$ cat src/rtl/data_aligner_nch.sv
// N-channel data aligner: one FIFO per channel; one beat leaves once every channel holds a word.
// Define DATA_ALIGNER_NCH_OVF_EN to add sticky per-channel overflow flags (ovf_o, ovf_clr_i).
//
// state | meaning
// IDLE  | data_o not valid, waiting for every channel to hold a word
// VALID | data_o holds a beat waiting for rdy_i
module data_aligner_nch #(
    parameter int WIDTH_FIFO = 8,
    parameter int DEPTH      = 8,
    parameter int N_CH       = 4
) (
    input  logic                       clk,
    input  logic                       aresetn,
    input  logic [N_CH*WIDTH_FIFO-1:0] data_i,
    input  logic [N_CH-1:0]            vld_i,
    input  logic                       rdy_i,
    output logic [N_CH*WIDTH_FIFO-1:0] data_o,
    output logic                       vld_o,
    output logic [N_CH-1:0]            full_o,
    output logic [N_CH-1:0]            empty_o
`ifdef DATA_ALIGNER_NCH_OVF_EN
    ,
    output logic [N_CH-1:0]            ovf_o,
    input  logic                       ovf_clr_i
`endif
);

    localparam int AW = $clog2(DEPTH);
    localparam int CW = AW + 1;
    localparam logic [CW-1:0] DEPTH_C = CW'(DEPTH);

    typedef enum logic {
        ST_IDLE  = 1'b0,
        ST_VALID = 1'b1
    } state_t;

    state_t state_q, state_d;

    logic [WIDTH_FIFO-1:0]      mem_q  [N_CH][DEPTH];
    logic [CW-1:0]              cnt_q  [N_CH];
    logic [CW-1:0]              cnt_d  [N_CH];
    logic [AW-1:0]              wptr_q [N_CH];
    logic [AW-1:0]              wptr_d [N_CH];
    logic [AW-1:0]              rptr_q [N_CH];
    logic [AW-1:0]              rptr_d [N_CH];
    logic [N_CH*WIDTH_FIFO-1:0] data_q, data_d;
    logic [N_CH*WIDTH_FIFO-1:0] head;
    logic [N_CH-1:0]            wr_en;
    logic                       pop;

    always_comb begin
        full_o  = '0;
        empty_o = '0;
        for (int k = 0; k < N_CH; k++) begin
            full_o[k]  = (cnt_q[k] == DEPTH_C);
            empty_o[k] = (cnt_q[k] == '0);
        end
    end

    always_comb begin
        head = '0;
        for (int k = 0; k < N_CH; k++) begin
            head[k*WIDTH_FIFO +: WIDTH_FIFO] = mem_q[k][rptr_q[k]];
        end
    end

    // A full channel may still accept a word when the same edge pops it,
    // which puts rdy_i on a combinational path to the write enables.
    always_comb begin
        pop = (~|empty_o) && ((state_q == ST_IDLE) || rdy_i);
        wr_en = '0;
        for (int k = 0; k < N_CH; k++) begin
            wr_en[k] = vld_i[k] && (!full_o[k] || pop);
        end
    end

    always_comb begin
        for (int k = 0; k < N_CH; k++) begin
            cnt_d[k]  = cnt_q[k] + CW'(wr_en[k]) - CW'(pop);
            wptr_d[k] = wr_en[k] ? wptr_q[k] + AW'(1) : wptr_q[k];
            rptr_d[k] = pop ? rptr_q[k] + AW'(1) : rptr_q[k];
        end
    end

    always_comb begin
        state_d = state_q;
        data_d  = data_q;
        if (pop) begin
            data_d = head;
        end
        case (state_q)
            ST_IDLE: begin
                if (pop) begin
                    state_d = ST_VALID;
                end
            end
            ST_VALID: begin
                if (rdy_i && !pop) begin
                    state_d = ST_IDLE;
                end
            end
            default: state_d = ST_IDLE;
        endcase
    end

    always_ff @(posedge clk or negedge aresetn) begin
        if (!aresetn) begin
            state_q <= ST_IDLE;
            data_q  <= '0;
            for (int k = 0; k < N_CH; k++) begin
                cnt_q[k]  <= '0;
                wptr_q[k] <= '0;
                rptr_q[k] <= '0;
            end
        end else begin
            state_q <= state_d;
            data_q  <= data_d;
            for (int k = 0; k < N_CH; k++) begin
                cnt_q[k]  <= cnt_d[k];
                wptr_q[k] <= wptr_d[k];
                rptr_q[k] <= rptr_d[k];
            end
        end
    end

    // Storage needs no reset: counts and pointers define which words are live.
    always_ff @(posedge clk) begin
        for (int k = 0; k < N_CH; k++) begin
            if (wr_en[k]) begin
                mem_q[k][wptr_q[k]] <= data_i[k*WIDTH_FIFO +: WIDTH_FIFO];
            end
        end
    end

    assign data_o = data_q;
    assign vld_o  = (state_q == ST_VALID);

`ifdef DATA_ALIGNER_NCH_OVF_EN
    logic [N_CH-1:0] ovf_q;
    logic [N_CH-1:0] drop;

    assign drop = vld_i & ~wr_en;

    // A drop in the clearing cycle keeps the flag set.
    always_ff @(posedge clk or negedge aresetn) begin
        if (!aresetn) begin
            ovf_q <= '0;
        end else begin
            ovf_q <= drop | (ovf_q & ~{N_CH{ovf_clr_i}});
        end
    end

    assign ovf_o = ovf_q;
`endif

endmodule

$ cat config.mk
export PLATFORM = asap7
export DESIGN_NAME = data_aligner_nch
export DESIGN_NICKNAME = d
export VERILOG_FILES = /design/src/rtl/data_aligner_nch.sv
export SDC_FILE = /design/constraint.sdc
export NUM_CORES = 1
export LEC_CHECK = 0
export ABC_AREA = 1
export BUFFER_PORTS_ARGS = -buffer_cell BUFx2_ASAP7_75t_R
export CAP_MARGIN = 20
export CELL_PAD_IN_SITES_DETAIL_PLACEMENT = 1
export CELL_PAD_IN_SITES_GLOBAL_PLACEMENT = 2
export CORE_MARGIN = 1
export CORE_UTILIZATION = 37
export CORNER = TC
export DETAILED_ROUTE_END_ITERATION = 8
export GPL_TIMING_DRIVEN = 1
export PLACE_DENSITY_LB_ADDON = 0.1
export SLEW_MARGIN = 10
export SYNTH_ARGS = -nofsm -noshare
export SYNTH_HDL_FRONTEND = slang
export SYNTH_SLANG_ARGS = --single-unit
$ cat constraint.sdc
# times in ps, capacitances in fF
create_clock -name clk -period 310 [get_ports clk]
set_input_delay 46.5 -clock clk [delete_from_list [all_inputs] [get_ports clk]]
set_output_delay 46.5 -clock clk [all_outputs]
set_load 3 [all_outputs]
$ cat asap7_excerpts/config.mk
# Excerpt of asap7/config.mk
# A value set with ?= is a default, which the design's own settings replace.
export DONT_USE_CELLS          = *x1p*_ASAP7* *xp*_ASAP7*
export DONT_USE_CELLS          += SDF* ICG*
export IO_PLACER_H             ?= M4
export IO_PLACER_V             ?= M5
export PLACE_DENSITY ?= 0.60
export MIN_ROUTING_LAYER       ?= M2
export MIN_CLK_ROUTING_LAYER   ?= M4
export MAX_ROUTING_LAYER       ?= M7
$ cat asap7_excerpts/tech.lef
# Excerpt of asap7/lef/asap7_tech_1x_201209.lef
LAYER M2
  TYPE ROUTING ;
  DIRECTION HORIZONTAL ;
  WIDTH 0.018 ;
  PITCH 0.045 0.036 ;
END M2
LAYER M3
  TYPE ROUTING ;
  DIRECTION VERTICAL ;
  PITCH 0.036 ;
  WIDTH 0.018 ;
END M3
LAYER M4
  TYPE ROUTING ;
  DIRECTION HORIZONTAL ;
  PITCH 0.048 ;
  WIDTH 0.024 ;
END M4
LAYER M5
  TYPE ROUTING ;
  DIRECTION VERTICAL ;
  PITCH 0.048 ;
  WIDTH 0.024 ;
END M5
LAYER M6
  TYPE ROUTING ;
  DIRECTION HORIZONTAL ;
  PITCH 0.064 ;
  WIDTH 0.032 ;
END M6
LAYER M7
  TYPE ROUTING ;
  DIRECTION VERTICAL ;
  PITCH 0.064 ;
  WIDTH 0.032 ;
  TYPE ROUTING ;
  DIRECTION VERTICAL ;
END M7
# Excerpt of asap7/lef/asap7sc7p5t_28_R_1x_220121a.lef
SITE asap7sc7p5t
  CLASS CORE ;
  SIZE 0.054 BY 0.270 ;
END asap7sc7p5t
$ cat asap7_excerpts/setRC.tcl
# Excerpt of asap7/setRC.tcl
# kohm/um and fF/um, for estimates until the routed wires are extracted.
set_layer_rc -layer M2 -resistance 4.62311E-02 -capacitance 1.84542E-01
set_layer_rc -layer M3 -resistance 3.63251E-02 -capacitance 1.53955E-01
set_layer_rc -layer M4 -resistance 2.03083E-02 -capacitance 1.89434E-01
set_layer_rc -layer M5 -resistance 1.93005E-02 -capacitance 1.71593E-01
set_layer_rc -layer M6 -resistance 1.18619E-02 -capacitance 1.76146E-01
set_layer_rc -layer M7 -resistance 1.25311E-02 -capacitance 1.47030E-01
set_wire_rc -signal -resistance 3.23151E-02 -capacitance 1.73323E-01
set_wire_rc -clock -resistance 5.13971E-02 -capacitance 1.44549E-01
$ cat asap7_excerpts/cells.lib
/* Excerpt of the cell library that the flow read, with its values unchanged. It holds, for a
   selection of cell families, the type with the most instances after synthesis of run 1. It also
   covers part of the worst setup path after synthesis of run 1. Some of that path's arcs have their
   delay table, with only the index points near the path's slews and loads. Where several tables fit
   an arc's edges, the slowest sets its delay; tables that set no delay on this path are left out.
   The other tables are samples, cut to their first index points. All files have the units and
   conditions of the first. Everything else is left out. */
/* asap7/lib/NLDM/asap7sc7p5t_AO_RVT_TT_nldm_211120.lib.gz */
library (asap7sc7p5t_AO_RVT_TT_nldm_211120) {
  delay_model : table_lookup;
  capacitive_load_unit (1,ff);
  leakage_power_unit : "1pW";
  time_unit : "1ps";
  voltage_unit : "1V";
  input_threshold_pct_fall : 50;
  input_threshold_pct_rise : 50;
  nom_temperature : 25;
  nom_voltage : 0.7;
  output_threshold_pct_fall : 50;
  output_threshold_pct_rise : 50;
  slew_lower_threshold_pct_fall : 10;
  slew_lower_threshold_pct_rise : 10;
  slew_upper_threshold_pct_fall : 90;
  slew_upper_threshold_pct_rise : 90;
  operating_conditions (PVT_0P7V_25C) {
    process : 1;
    temperature : 25;
    voltage : 0.7;
  }
  lu_table_template (delay_template_7x7_x1) {
    variable_1 : input_net_transition;
    variable_2 : total_output_net_capacitance;
  }
  power_lut_template (power_template_7x7_x1) {
    variable_1 : input_transition_time;
    variable_2 : total_output_net_capacitance;
  }
  cell (AO21x1_ASAP7_75t_R) {
    area : 0.08748;
    leakage_power () {
      value : 121.333;
    }
    pin (Y) {
      direction : output;
      function : "(A1 * A2) + (B)";
      internal_power () {
        related_pin : "B";
        when : "(!A1 * !A2)";
        rise_power (power_template_7x7_x1) {
          index_1 ("5, 10, 20");
          index_2 ("0.72, 1.44");
          values ( \
            "0.101072, 0.105126", \
            "0.096912, 0.100737", \
            "0.092836, 0.0960597" \
          );
        }
      }
    }
    pin (A1) {
      direction : input;
      capacitance : 0.556025;
    }
    pin (A2) {
      direction : input;
      capacitance : 0.57002;
    }
    pin (B) {
      direction : input;
      capacitance : 0.570737;
    }
  }
  cell (AOI21x1_ASAP7_75t_R) {
    area : 0.11664;
    pin (Y) {
      direction : output;
      function : "(!A1 * !B) + (!A2 * !B)";
      timing () {
        related_pin : "A1";
        timing_sense : negative_unate;
        timing_type : combinational;
        cell_rise (delay_template_7x7_x1) {
          index_1 ("5, 10, 20, 40");
          index_2 ("1.44, 2.88");
          values ( \
            "12.7172, 18.4167", \
            "13.9756, 19.7324", \
            "16.4899, 22.2574", \
            "20.1967, 27.066" \
          );
        }
      }
    }
    pin (A1) {
      direction : input;
      capacitance : 1.11252;
    }
    pin (A2) {
      direction : input;
      capacitance : 0.963289;
    }
    pin (B) {
      direction : input;
      capacitance : 1.13437;
    }
  }
}
/* asap7/lib/NLDM/asap7sc7p5t_INVBUF_RVT_TT_nldm_220122.lib.gz */
library (asap7sc7p5t_INVBUF_RVT_TT_nldm_211120) {
  lu_table_template (delay_template_7x7_x1) {
    variable_1 : input_net_transition;
    variable_2 : total_output_net_capacitance;
  }
  cell (INVx1_ASAP7_75t_R) {
    area : 0.04374;
    pin (Y) {
      direction : output;
      function : "!A";
      timing () {
        related_pin : "A";
        timing_sense : negative_unate;
        timing_type : combinational;
        cell_fall (delay_template_7x7_x1) {
          index_1 ("20, 40, 80");
          index_2 ("0.72, 1.44, 2.88");
          values ( \
            "10.1061, 13.3743, 18.4017", \
            "13.269, 17.8226, 24.5832", \
            "17.3575, 23.7179, 33.1966" \
          );
        }
      }
    }
    pin (A) {
      direction : input;
      capacitance : 0.619928;
    }
  }
}
/* asap7/lib/NLDM/asap7sc7p5t_SEQ_RVT_TT_nldm_220123.lib */
library (asap7sc7p5t_SEQ_RVT_TT_nldm_220123) {
  lu_table_template (delay_template_7x7) {
    variable_1 : input_net_transition;
    variable_2 : total_output_net_capacitance;
  }
  power_lut_template (passive_power_template_7x1) {
    variable_1 : input_transition_time;
  }
  cell (DFFASRHQNx1_ASAP7_75t_R) {
    area : 0.37908;
    pin (QN) {
      direction : output;
      function : "IQN";
      timing () {
        related_pin : "CLK";
        timing_sense : non_unate;
        timing_type : rising_edge;
        cell_fall (delay_template_7x7) {
          index_1 ("5, 10");
          index_2 ("5.76, 11.52, 23.04");
          values ( \
            "80.6453, 102.26, 141.037", \
            "82.3745, 103.994, 142.767" \
          );
        }
      }
    }
    pin (CLK) {
      direction : input;
      capacitance : 0.462899;
    }
    pin (D) {
      direction : input;
      capacitance : 0.561679;
    }
    pin (RESETN) {
      direction : input;
      capacitance : 0.73979;
    }
    pin (SETN) {
      direction : input;
      capacitance : 1.07945;
    }
    ff (IQN,IQNN) {
      clear : "!SETN";
      clocked_on : "CLK";
      next_state : "!D";
      preset : "!RESETN";
    }
  }
  cell (DFFHQNx1_ASAP7_75t_R) {
    area : 0.2916;
    leakage_power () {
      value : 229.737;
    }
    pin (QN) {
      direction : output;
      function : "IQN";
    }
    pin (CLK) {
      direction : input;
      capacitance : 0.474736;
      internal_power () {
        when : "(!D * !QN)";
        fall_power (passive_power_template_7x1) {
          index_1 ("5, 10");
          values ( \
            "0.573837, 0.570405" \
          );
        }
      }
    }
    pin (D) {
      direction : input;
      capacitance : 0.558822;
    }
    ff (IQN,IQNN) {
      clocked_on : "CLK";
      next_state : "!D";
    }
  }
}
/* asap7/lib/NLDM/asap7sc7p5t_SIMPLE_RVT_TT_nldm_211120.lib.gz */
library (asap7sc7p5t_SIMPLE_RVT_TT_nldm_211120) {
  lu_table_template (delay_template_7x7_x1) {
    variable_1 : input_net_transition;
    variable_2 : total_output_net_capacitance;
  }
  cell (FAx1_ASAP7_75t_R) {
    area : 0.20412;
    pin (CON) {
      direction : output;
      function : "(!A * !B) + (!A * !CI) + (!B * !CI)";
      timing () {
        related_pin : "CI";
        timing_sense : negative_unate;
        timing_type : combinational;
        when : "(!A * B)";
        cell_rise (delay_template_7x7_x1) {
          index_1 ("5, 10, 20");
          index_2 ("0.72, 1.44");
          values ( \
            "18.5292, 24.3588", \
            "20.0723, 25.8776", \
            "23.0903, 28.9828" \
          );
        }
      }
    }
    pin (SN) {
      direction : output;
      function : "(A * B * !CI) + (A * !B * CI) + (!A * B * CI) + (!A * !B * !CI)";
    }
    pin (A) {
      direction : input;
      capacitance : 1.82696;
    }
    pin (B) {
      direction : input;
      capacitance : 1.99671;
    }
    pin (CI) {
      direction : input;
      capacitance : 1.49446;
    }
  }
  cell (NAND2x1_ASAP7_75t_R) {
    area : 0.08748;
    pin (Y) {
      direction : output;
      function : "(!A) + (!B)";
      timing () {
        related_pin : "A";
        timing_sense : negative_unate;
        timing_type : combinational;
        cell_rise (delay_template_7x7_x1) {
          index_1 ("40, 80");
          index_2 ("1.44, 2.88");
          values ( \
            "25.3203, 32.1452", \
            "34.8475, 43.9521" \
          );
        }
      }
    }
    pin (A) {
      direction : input;
      capacitance : 0.990183;
    }
    pin (B) {
      direction : input;
      capacitance : 0.990331;
    }
  }
  cell (NOR2x1_ASAP7_75t_R) {
    area : 0.08748;
    leakage_power () {
      value : 82.0628;
    }
    pin (Y) {
      direction : output;
      function : "(!A * !B)";
    }
    pin (A) {
      direction : input;
      capacitance : 1.00136;
    }
    pin (B) {
      direction : input;
      capacitance : 1.01718;
    }
  }
  cell (NOR2x2_ASAP7_75t_R) {
    area : 0.1458;
    pin (Y) {
      direction : output;
      function : "(!A * !B)";
      timing () {
        related_pin : "A";
        timing_sense : negative_unate;
        timing_type : combinational;
        cell_fall (delay_template_7x7_x1) {
          index_1 ("10, 20, 40");
          index_2 ("2.88, 5.76");
          values ( \
            "12.9059, 17.7242", \
            "16.426, 21.2654", \
            "21.9103, 27.9938" \
          );
        }
      }
    }
    pin (A) {
      direction : input;
      capacitance : 1.93079;
    }
    pin (B) {
      direction : input;
      capacitance : 2.05083;
    }
  }
}
The excerpt's cells in the synthesized netlist of run 1
cells by type
  library cell                   count  total area (µm²)
  AO21x1                         283    24.757
  DFFHQNx1                       256    74.650
  NOR2x1                         246    21.520
  INVx1                          126    5.511
  NAND2x1                        80     6.998
  DFFASRHQNx1                    73     27.673
  AOI21x1                        58     6.765
  NOR2x2                         10     1.458
  FAx1                           4      0.816
  types not in the excerpt (16)  762    73.396
  total                          1898   243.544

Cell delays on the worst setup path before layout of run 1
OpenSTA, ideal clock, no wires.

launch
  path kind = reg2reg
  launch clock arrival = 0.0 ps

arc by arc
  library cell  timing arc  edges         slew at the input (ps)  load (fF)  cell delay (ps)  arrival at the output (ps)
  DFFASRHQNx1   CLK -> QN   rise -> fall  0.0                     5.91       79.5             79.5
  NAND2x1       A -> Y      fall -> rise  57.4                    2.45       35.0             114.4
  NOR2x2        A -> Y      rise -> fall  38.7                    4.93       25.8             140.3
  NOR2x2        A -> Y      fall -> rise  28.0                    3.78       20.0             160.3
  NAND3x2       A -> Y      rise -> fall  25.0                    7.39       21.8             182.1
  BUFx6f        A -> Y      fall -> fall  31.1                    10.66      30.1             212.3
  NOR2x1        B -> Y      fall -> rise  17.3                    4.15       25.7             238.0
  INVx2         A -> Y      rise -> fall  40.7                    2.60       16.5             254.4
  AOI21x1       A1 -> Y     fall -> rise  18.0                    2.55       20.4             274.9
  INVx1         A -> Y      rise -> fall  35.1                    1.49       17.0             291.8
  FAx1          CI -> CON   fall -> rise  18.5                    0.97       24.7             316.5
  XNOR2x2       A -> Y      rise -> fall  41.5                    0.56       41.2             357.8

end of the path
  arrival = 357.8 ps
  data required time = 301.4 ps
  setup slack = -56.3 ps

==> results of run 1 <==
==> cell usage after synthesis (all sizes together) <==
cell type	number
DFFASRHQN	73
INV	136
BUF	121
NOR2	256
OA21	239
XOR2	34
AO22	23
AOI21	58
OR3	69
DFFHQN	256
AND3	225
AO21	283
FA	4
NAND2	87
TIEHI	1
NAND3	5
OAI21	19
XNOR2	3
AND2	6
==> state kept, by name (all words and copies together) (netlist names) <==
name    cells
cnt_q      16
mem_q     256
data_o     32
vld_o       1
wptr_q     12
rptr_q     12
==> through the flow <==
stage	setup TNS (ps)	setup slack, ps	instance area, sq um	cells	util
after floorplan	-8232	-42.03	248.1	1970	-
after global placement	-533.8	-9.845	263.4	2287	0.4054
after detailed placement	-1694	-15.89	263.4	2287	0.4054
after CTS	-3483	-24.33	278.7	2369	0.4290
after global routing	-7231	-35.74	282.6	2392	0.4350
final	-3675	-23.16	282.6	2392	0.4350
==> power groups by stage <==
stage          clock network (uW)  logic [uW]  registers [uW]
6_report                      997        4480            2730
5_1_grt                      1040        4700            2770
4_1_cts                      1010        4390            2740
3_5_place_dp                    0        4180            2780
3_3_place_gp                    0        4150            2770
2_1_floorplan                   0        3450            2740
==> cells by family (layout without fill, tap and decap cells) <==
group / count (synthesis) / count (layout)
adders and majority gates: 4 / 4
DFF: 329 / 329
AOI/OAI and AO/OA: 622 / 622
other: 1 / 73
xor gates and xnor gates: 37 / 37
and+or+nand+nor: 648 / 649
buffers and inverters: 257 / 442
==> area by class of cell <==
class | instances | share of cell area
inverter | 136 | 0.02342
multi-input combinational | 1312 | 0.4498
sequential | 329 | 0.3621
timing repair inverter | 3 | 0.001135
timing repair buffer | 266 | 0.09885
clock inverter | 5 | 0.001290
clock buffer | 32 | 0.02776
tie | 73 | 0.01130
tap | 236 | 0.02435
==> critical path: stages, from the launching register on <==
cell and delay [ps]:
DFFASRHQNx1 68, NAND2x2 17, NOR2x2 17, NOR2x2 19, NAND3x2 24, BUFx6f 25
AO21x1 24, BUFx3 27, NOR2x2 19, BUFx6f 28, AO21x1 25, OAI21x1 9
==> metal layers <==
| metal | global-route usage | wire length, um | up-vias |
|---|---|---|---|
| M6 | 0 | 0 | 0 |
| M1 | - | - | 6799 |
| M4 | 0.01335 | 299 | 84 |
| M3 | 0.2034 | 3166 | 537 |
| M2 | 0.2362 | 2745 | 10050 |
| M5 | 0.01281 | 102 | 0 |
| M7 | 0 | 0 | - |
==> worst max path at each step <==
stage                                 end  slack [ps]  cells after the start          startpoint
floorplan             cnt_q[10]$_DFF_PN0_         -42                     11  cnt_q[5]$_DFF_PN0_
global placement    wptr_q[2]$_DFFE_PN0P_         -10                     10  cnt_q[7]$_DFF_PN0_
detailed placement  wptr_q[2]$_DFFE_PN0P_         -16                     10  cnt_q[9]$_DFF_PN0_
CTS                             full_o[3]         -24                      6  cnt_q[2]$_DFF_PN0_
global route        wptr_q[5]$_DFFE_PN0P_         -36                     11  cnt_q[1]$_DFF_PN0_
finish              wptr_q[5]$_DFFE_PN0P_         -23                     11  cnt_q[1]$_DFF_PN0_
==> cell usage in the layout, fill, tap and decap left out, types with 6 or more instances in the layout <==
master       count
AND2x2           6
AND3x1         225
AO21x1         282
AO22x1          23
AOI21x1         58
BUFx12f          9
BUFx16f         18
BUFx2           82
BUFx3          106
BUFx6f          72
DFFASRHQNx1     73
DFFHQNx1       256
INVx1          115
INVx2           14
INVx3            6
NAND2x1         73
NAND2x2         15
NOR2x1         238
NOR2x2          18
OA21x2         239
OAI21x1         19
OR3x1           69
TIEHIx1         73
XOR2x2          34
==> repair_timing <==
action / CTS / global route
resized for setup: 95 / 58
endpoints found under the hold margin: 29 / 0
cloned: 14 / 10
setup endpoints to repair: 269 / 298
setup buffers: 27 / 15
hold buffers: 4 / 0
pin swaps: 56 / 106
==> metrics.txt, run 1 <==
status finished, violations left; r2r startpoint cnt_q[1]$_DFF_PN0_; Reg area approximately 100 sq um; Clock Latency Late Sink 94 ps; compound-cell area share of the yosys netlist 0.2511; crit start category register; CP arrival between 300 and 400 ps; FF-to-FF path depth 11; Crit Path Category reg2reg; Core Rows 94; Synth warnings 1; sequential share of the synthesized area 0.4201; setup violators final 279; FILL cells 4071; Final #Nets 2185; Final ANT Viol Nets 0; Iteration-0 DRC Markers 279; post-synthesis cell area between 200 and 250 sq um; first-pass GRT wire length 9.406 mm; Post-Syn Instances 1898; Starting Density 0.3749; Yosys top cell by area DFFHQNx1; FF-to-FF End wptr_q[5]$_DFFE_PN0P_; final worst setup slack -23.16 ps; f_max 3002 MHz; die area 764.8 sq um; drt wl/cell 2.640 um; RSZ-0062 raised after global routing yes; Syn Area/Cell ~0.13 sq um; Worst slew margin 0.5012; skew final 11.22 ps; Die X between 20 and 30 um; core box area 649.6 sq um; DR pass1 iterations 3; switch share 0.3813; Final Slew Violations 0; final hold violations 0; R2R setup slack -23 ps; port buffer count 79; CTS root buffer BUFx8; vias in the first global route 16620; gr ovfl total 0; GPL Wtd Cong 0.5358; Multi-input gate area 127.1 sq um; worst hold start rdy_i; antenna cell count 0; CP Max Fanout 6; via/cell ratio 7.305; Int Pwr 5077 uW; adder and majority gate portion of the synthesized area 0.003352; CTS tree done; max_cap viols 0; largest family of logic cells by synthesized area compound AO/OA/AOI/OAI gates; Inserted Clock Buffers 21; Max VDD drop ~6300 uV; Sink Count 329; Die Span Y 27.66 um; Psw between 3000 and 4000 uW; hold depth 4; Logic pwr share 0.545; Worst setup EP type register; WHS Endpoint vld_o$_DFF_PN0_; top cells by area, synth DFFHQNx1, DFFASRHQNx1, AO21x1, OA21x2, NOR2x1; drt total wl around 6.3 mm; pwr/cell area 29040 nW/um^2; DRC 0; final hold slack ~8.4 ps; Overall Global Routing Usage 0.09634; clk buf depth 3; share of layout cells above drive strength 1 0.2987; Clk network pwr share 0.121; Simple-Gate Fraction of Synth Area 0.2389; Total Power between 8000 and 9000 uW; largest net degree at the start of global routing 34; synth unique cells 25; CP required approximately 370 ps; Worst-path clk slew 16 ps; worst slew pin tran 159.6 ps; Hold Path Class in2reg; fraction of synthesized cell area in xor and xnor cells 0.02437; via count 17470; Tcrit/Tclk final 1.075; Yosys top cell area share 0.3065; area delta synth->final 16.03%; failing checks setup timing; Final HPWL DP about 4.0 mm; Reg power frac 0.333; I/O Pins 80; CTS H-Tree Depth 1; fin crit period 333.2 ps; FF+latch count, synth 329; Leak 0.2268 uW
No activity file was read; power rests on OpenSTA's default activity.
==> run 2: changes to the inputs <==
--- a/config.mk
+++ b/config.mk
@@ -7,11 +7,10 @@
 export LEC_CHECK = 0
 export ABC_AREA = 1
 export BUFFER_PORTS_ARGS = -buffer_cell BUFx2_ASAP7_75t_R
-export CAP_MARGIN = 20
 export CELL_PAD_IN_SITES_DETAIL_PLACEMENT = 1
-export CELL_PAD_IN_SITES_GLOBAL_PLACEMENT = 2
+export CELL_PAD_IN_SITES_GLOBAL_PLACEMENT = 1
 export CORE_MARGIN = 1
-export CORE_UTILIZATION = 37
+export CORE_UTILIZATION = 45
 export CORNER = TC
 export DETAILED_ROUTE_END_ITERATION = 8
 export GPL_TIMING_DRIVEN = 1
==> metrics.txt, run 2 (same netlist as run 1, synthesis figures left out) <==
status finished, violations left; failing checks setup timing; DRC 0 (unchanged); Max VDD drop 6994 uV (+11%); via count 17820 (+2.0%); GPL Wtd Cong 0.5431 (+1.4%); crit-path cells NAND2x1, NOR2x2, NOR2x2, NAND3x2, BUFx6f, NAND2x2, NAND2x2, BUFx6f, NOR2x2, BUFx6f, AND3x1, NOR2x1; Largest stage delay, worst path 68 ps (about the same); fin crit period 340.7 ps (+7.508 ps); final worst setup slack -30.66 ps (-7.508 ps); Overall Global Routing Usage 0.1095 (+0.01314); Multi-input gate area 127.5 sq um (+0.33%); Final HPWL DP 3.773 mm (-5.8%); Final Slew Violations 0 (unchanged); skew final 9.216 ps (-2.000 ps); RSZ-0062 raised after global routing yes; Worst setup EP type register; antenna cell count 0 (unchanged); first-pass GRT wire length 9.108 mm (-3.2%); pre-CTS WS -16.47 ps (-0.5847 ps); CP Max Fanout 16 (+10); Int Pwr 5107 uW (+0.59%); pwr/cell area 29080 nW/um^2 (+0.11%); Clk network pwr share 0.117 (-0.004); core box area 532.9 sq um (-18%); gr ovfl total 0 (unchanged); DR pass1 iterations 3 (unchanged); I/O Pins 80 (unchanged); FILL cells 3693 (-9.3%); setup violators final 293 (+5.0%); Iteration-0 DRC Markers 293 (+5.0%); drt total wl 6.077 mm (-3.8%); most common cell after layout, fill and taps aside AO21x1; CTS root buffer BUFx8; max reg flops 256 (unchanged); Starting Density 0.4570 (+0.08212); final hold slack 10.17 ps (+1.739 ps); Tcrit/Tclk final 1.099 (+0.02422); worst slew pin tran 141.5 ps (-18.13 ps); CP arrival 427 ps (+31 ps); Final ANT Viol Nets 0 (unchanged); Inserted Clock Buffers 20 (-4.8%); CTS H-Tree Depth 1 (unchanged); max_cap viols 0 (unchanged); most frequent cells in the layout AO21x1, DFFHQNx1, OA21x2, NOR2x1, AND3x1; Core Rows 85 (-9.6%); Logic pwr share 0.551 (+0.006); share of layout cells above drive strength 1 0.3072 (+0.008497); Finished Cell Area 283.4 sq um (+0.29%); CP max-delay cell DFFASRHQNx1; port buffer count 79 (unchanged); Worst slew margin 0.5579 (+0.05666); crit start category register; largest net degree at the start of global routing 46 (+35%); die area 638.2 sq um (-17%); vias in the first global route 16970 (+2.1%); Hold Path Class in2reg; Die X 25.26 um (-8.6%); f_max 2935 MHz (-2.2%); Crit Path Category reg2reg; Post-DP Area 261.5 sq um (-0.73%); area delta synth->final 16.37%; drt wl/cell 2.585 um (-2.1%); Worst-path clk slew 16 ps (about the same); Final #Nets 2210 (+1.1%); Reg area 102.3 sq um (unchanged); Clock Latency Late Sink 91 ps (-3 ps); Psw 3133 uW (about the same); Die Span Y 25.26 um (-8.6%); switch share 0.3802 (-0.001166); final core utilization 0.5318 (+0.09682); Reg power frac 0.332 (about the same); Sink Count 329 (unchanged); via/cell ratio 7.578 (+3.7%); clk buf depth 3 (unchanged); final hold violations 0 (unchanged); Leak 0.2309 uW (+1.8%); CP required 396 ps (+24 ps); CTS tree done
run 2: changes by cell type in the layout (fill, tap and decap cells not counted), moves of 3 or more:
cell,delta
BUFx3,+18
BUFx2,+5
INVx3,-4
BUFx12f,+3
run 2: final timing paths:
check | start | to | slack [ps] | cells past startpoint
setup / recovery | cnt_q[7]$_DFF_PN0_ | mem_q[3][62]$_DFFE_PP_ | -31 | 12
hold / removal | rdy_i | vld_o$_DFF_PN0_ | 10 | 4
setup reg to reg | cnt_q[7]$_DFF_PN0_ | mem_q[3][62]$_DFFE_PP_ | -31 | 12
hold reg to reg | data_o[30]$_DFFE_PN0P_ | data_o[30]$_DFFE_PN0P_ | 57 | 1
max in group asynchronous | aresetn | data_o[9]$_DFFE_PN0P_ | 253 | 4
min in group asynchronous | aresetn | data_o[31]$_DFFE_PN0P_ | 11 | 4
run 2: cell type report:
type | instances | share of cell area
Clock buffer | 33 | 0.02691
Tie cell | 73 | 0.01127
Inverter | 136 | 0.02310
Multi-Input combinational cell | 1312 | 0.4500
Sequential cell | 329 | 0.3610
Timing Repair inverter | 4 | 0.001492
Tap cell | 170 | 0.01749
Clock inverter | 3 | 0.0008746
Timing Repair Buffer | 291 | 0.1078
run 2: power by group through the flow:
| stage | registers, uW | logic (uW) | clock network (uW) |
|---|---|---|---|
| floorplan | 2740 | 3450 | 0 |
| global placement | 2770 | 4090 | 0 |
| detailed placement | 2780 | 4140 | 0 |
| CTS | 2740 | 4390 | 969 |
| global route | 2770 | 4750 | 1000 |
| finish | 2740 | 4540 | 961 |
run 2: worst max-delay path: cells and delay by family (launching register included):
family | cells | cell delay, ps
DFF | 1 | 68
buffers and inverters | 3 | 80
and+or+nand+nor | 9 | 179
run 2: repair_timing:
action	CTS	global route
pin swaps	78	88
endpoints found under the hold margin	11	0
setup endpoints to repair	237	306
gates resized for setup	118	66
cloned	21	17
hold buffers	4	0
setup buffers	31	20
run 2: metrics by stage:
step / power, uW / std cells / setup TNS [ps]
3_5_place_dp: 6915 / 2228 / -1560
5_1_grt: 8529 / 2351 / -8279
4_1_cts: 8103 / 2320 / -2496
6_report: 8240 / 2351 / -4537
3_3_place_gp: 6858 / 2228 / -990.4
2_1_floorplan: 6191 / 1970 / -8232
run 2: routing by layer:
layer / track usage / vias up / wire (um)
M3: 0.2390 / 705 / 3128
M7: 0 / - / 0
M5: 0.01345 / 0 / 86
M1: - / 6847 / -
M2: 0.2619 / 10190 / 2485
M6: 0 / 0 / 0
M4: 0.01339 / 79 / 376
==> run 3: changes to the inputs <==
--- a/config.mk
+++ b/config.mk
@@ -5,7 +5,6 @@
 export SDC_FILE = /design/constraint.sdc
 export NUM_CORES = 1
 export LEC_CHECK = 0
-export ABC_AREA = 1
 export BUFFER_PORTS_ARGS = -buffer_cell BUFx2_ASAP7_75t_R
 export CELL_PAD_IN_SITES_DETAIL_PLACEMENT = 1
 export CELL_PAD_IN_SITES_GLOBAL_PLACEMENT = 1
==> metrics.txt, run 3 <==
Iteration-0 DRC Markers 303 (+3.4%); GPL Wtd Cong 0.5450 (+0.35%); Worst setup EP type register; Final Slew Violations 0 (unchanged); via/cell ratio 7.081 (-6.6%); Final HPWL DP 3.036 mm (-20%); f_max 2940 MHz (+0.15%); drt total wl 5.021 mm (-17%); most common cell after layout, fill and taps aside OA21x2; failing checks setup timing; pre-CTS WS -31.07 ps (-14.60 ps); via count 15410 (-14%); max reg flops 256 (unchanged); top_reg_cell synth DFFHQNx1; Worst-path clk slew 19 ps (+3 ps); FF-to-FF path depth 8 (-4); setup violators final 243 (-17%); CTS root buffer BUFx8; Sink Count 329 (unchanged); Core Rows 84 (-1.2%); M3 wire length 2.488 mm (-20%); worst slew pin tran 213.0 ps (+71.55 ps); CP Max Fanout 5 (-11); Critical Path Sink cnt_q[14]$_DFF_PN0_; max_cap viols 0 (unchanged); FF+latch count, synth 329 (unchanged); Clock Latency Late Sink 93 ps (+2 ps); core box area 516.8 sq um (-3.0%); final hold violations 0 (unchanged); share of layout cells above drive strength 1 0.5055 (+0.1983); DRC 0 (unchanged); count leader, synth NAND2x1; CP required 382 ps (-14 ps); drt wl/cell 2.307 um (-11%); synth unique cells 31 (+24%); status finished, violations left; Die Span Y 24.84 um (-1.7%); gr ovfl total 0 (unchanged); Post-Syn Instances 1729 (-8.9%); FILL cells 3431 (-7.1%); Max VDD drop 6563 uV (-6.2%); Crit Path Category reg2reg; most frequent cells in the layout OA21x2, DFFHQNx1, NAND2x2, INVx1, NAND2x1; CP arrival 412 ps (-15 ps); Leak 0.2506 uW (+8.5%); CTS tree done; final worst setup slack -30.14 ps (+0.5218 ps); Final #Nets 2037 (-7.8%); Syn Area/Cell 0.1358 sq um (+5.8%); crit start category register; DR pass1 iterations 4 (+1); Tcrit/Tclk final 1.097 (-0.001683); Final ANT Viol Nets 0 (unchanged); Starting Density 0.4542 (-0.002860); total negative setup slack -3158 ps (+1379 ps); Yosys top cell by area DFFHQNx1; sequential share of the synthesized area 0.4359 (+0.01579); FF-to-FF End cnt_q[14]$_DFF_PN0_; first-pass GRT wire length 7.543 mm (-17%); Worst slew margin 0.3343 (-0.2236); Hold Path Class in2async; Inserted Clock Buffers 20 (unchanged); r2r startpoint vld_o$_DFF_PN0_; pwr/cell area 28950 nW/um^2 (-0.43%); vias in the first global route 14640 (-14%); wl on M2 2.171 mm (-13%); CTS H-Tree Depth 1 (unchanged); antenna cell count 0 (unchanged); routed length on M4 251 um (-33%); fin crit period 340.1 ps (-0.5218 ps); Die X 24.84 um (-1.7%); I/O Pins 80 (unchanged); largest net degree at the start of global routing 68 (+48%); top cells by area, synth DFFHQNx1, NAND2x1, DFFASRHQNx1, OA21x2, OA211x2; Synth warnings 1 (unchanged); R2R setup slack -30 ps (about the same); Async SR Flop Fraction 0.2219 (unchanged); port buffer count 79 (unchanged); die area 616.9 sq um (-3.3%); post-synthesis cell area 234.7 sq um (-3.6%); Overall Global Routing Usage 0.09350 (-0.01597); RSZ-0062 raised after global routing yes; top post-synthesis cells by count NAND2x1, OA21x2, DFFHQNx1, INVx1, OA211x2; area delta synth->final 19.17%; clk buf depth 3 (unchanged); Yosys top cell area share 0.3180 (+0.01152); skew final 11.98 ps (+2.761 ps); critical path startpoint vld_o$_DFF_PN0_
run 3: cell count changes in the layout (fill, tap and decap cells not counted), moves of 115 or more:
cell	previous run	this run
NOR2x1	238	3
AND3x1	224	36
AO21x1	283	45
NAND2x1	72	187
OA211x2	0	128
NAND2x2	16	208
run 3: kinds of logic (layout without fill, tap and decap cells):
logic type               count (synthesis)  after routing  share of synthesized area
AND/OR/NAND/NOR                        561            561                     0.2120
AO/OA/AOI/OAI                          472            472                     0.2095
flip-flops                             329            329                     0.4359
buffers and inverters                  327            534                     0.1146
XOR/XNOR                                35             35                    0.02429
adder cells (fa/ha/maj)                  4              4                   0.003478
other                                    1             73                  0.0001863
run 3: per-stage QoR:
stage	instances	util	area (sq um)	power, uW	hold WS, ps
6_report	2176	0.5412	279.7	8098	4.566
3_3_place_gp	2035	0.4780	247.0	6406	53.39
2_1_floorplan	1801	-	241.8	6061	25.34
5_1_grt	2176	0.5412	279.7	8375	1.531
4_1_cts	2151	0.5167	267.0	7782	2.057
3_5_place_dp	2035	0.4780	247.0	6455	54.19
run 3: layout make-up:
| cell class | count | area [sq um] | share of cell area |
|---|---|---|---|
| multi-input cells | 1072 | 118.2 | 0.4227 |
| flip-flops and latches | 329 | 102.3 | 0.3658 |
| repair buffers | 298 | 33.52 | 0.1198 |
| inverters | 200 | 8.879 | 0.03174 |
| clock buffers | 30 | 8.267 | 0.02955 |
| well taps | 168 | 4.899 | 0.01751 |
| tie cells | 73 | 3.193 | 0.01142 |
| clock inverters | 6 | 0.4082 | 0.001459 |
run 3: worst min-delay path by stage:
stage | slack, ps | to | startpoint
final | 5 | data_o[6]$_DFFE_PN0P_ | aresetn
after CTS | 2 | mem_q[3][18]$_DFFE_PP_ | data_i[26]
after global placement | 53 | data_o[9]$_DFFE_PN0P_ | aresetn
after floorplan | 25 | cnt_q[0]$_DFF_PN0_ | aresetn
after global routing | 2 | mem_q[3][2]$_DFFE_PP_ | data_i[26]
after detailed placement | 54 | data_o[9]$_DFFE_PN0P_ | aresetn
run 3: per-layer routing:
layer,vias to the layer above,part of all wire,track usage
M7,-,0.00080,0
M5,2,0.021,0.01719
M2,8769,0.43,0.2274
M4,92,0.050,0.01416
M3,450,0.50,0.1945
M6,2,0,0
M1,6093,-,-
run 3: what timing repair did:
item                                    in CTS  in global routing
endpoints found under the setup margin     271                294
pin swaps                                   27                 30
hold endpoints to repair                   266                  0
gates resized for setup                    130                216
hold buffers                                37                  0
setup buffers                               30                 16
gates cloned                                17                 14
run 3: critical path: stages, from the launching register on:
cell and delay, ps:
DFFASRHQNx1 62, NOR2x1 21, OR5x2 66, BUFx6f 27, OR2x2 28, AO21x1 26, FAx1 24, XOR2x2 33
XNOR2x2 28
run 3: power by group:
part | switching [uW] | internal [uW] | total [uW] | leakage (uW)
Combinational | 1760 | 2400 | 4160 | 0.166
Sequential | 564 | 2350 | 2910 | 0.0710
Clock | 455 | 567 | 1020 | 0.0133
Total | 2780 | 5320 | 8100 | 0.251
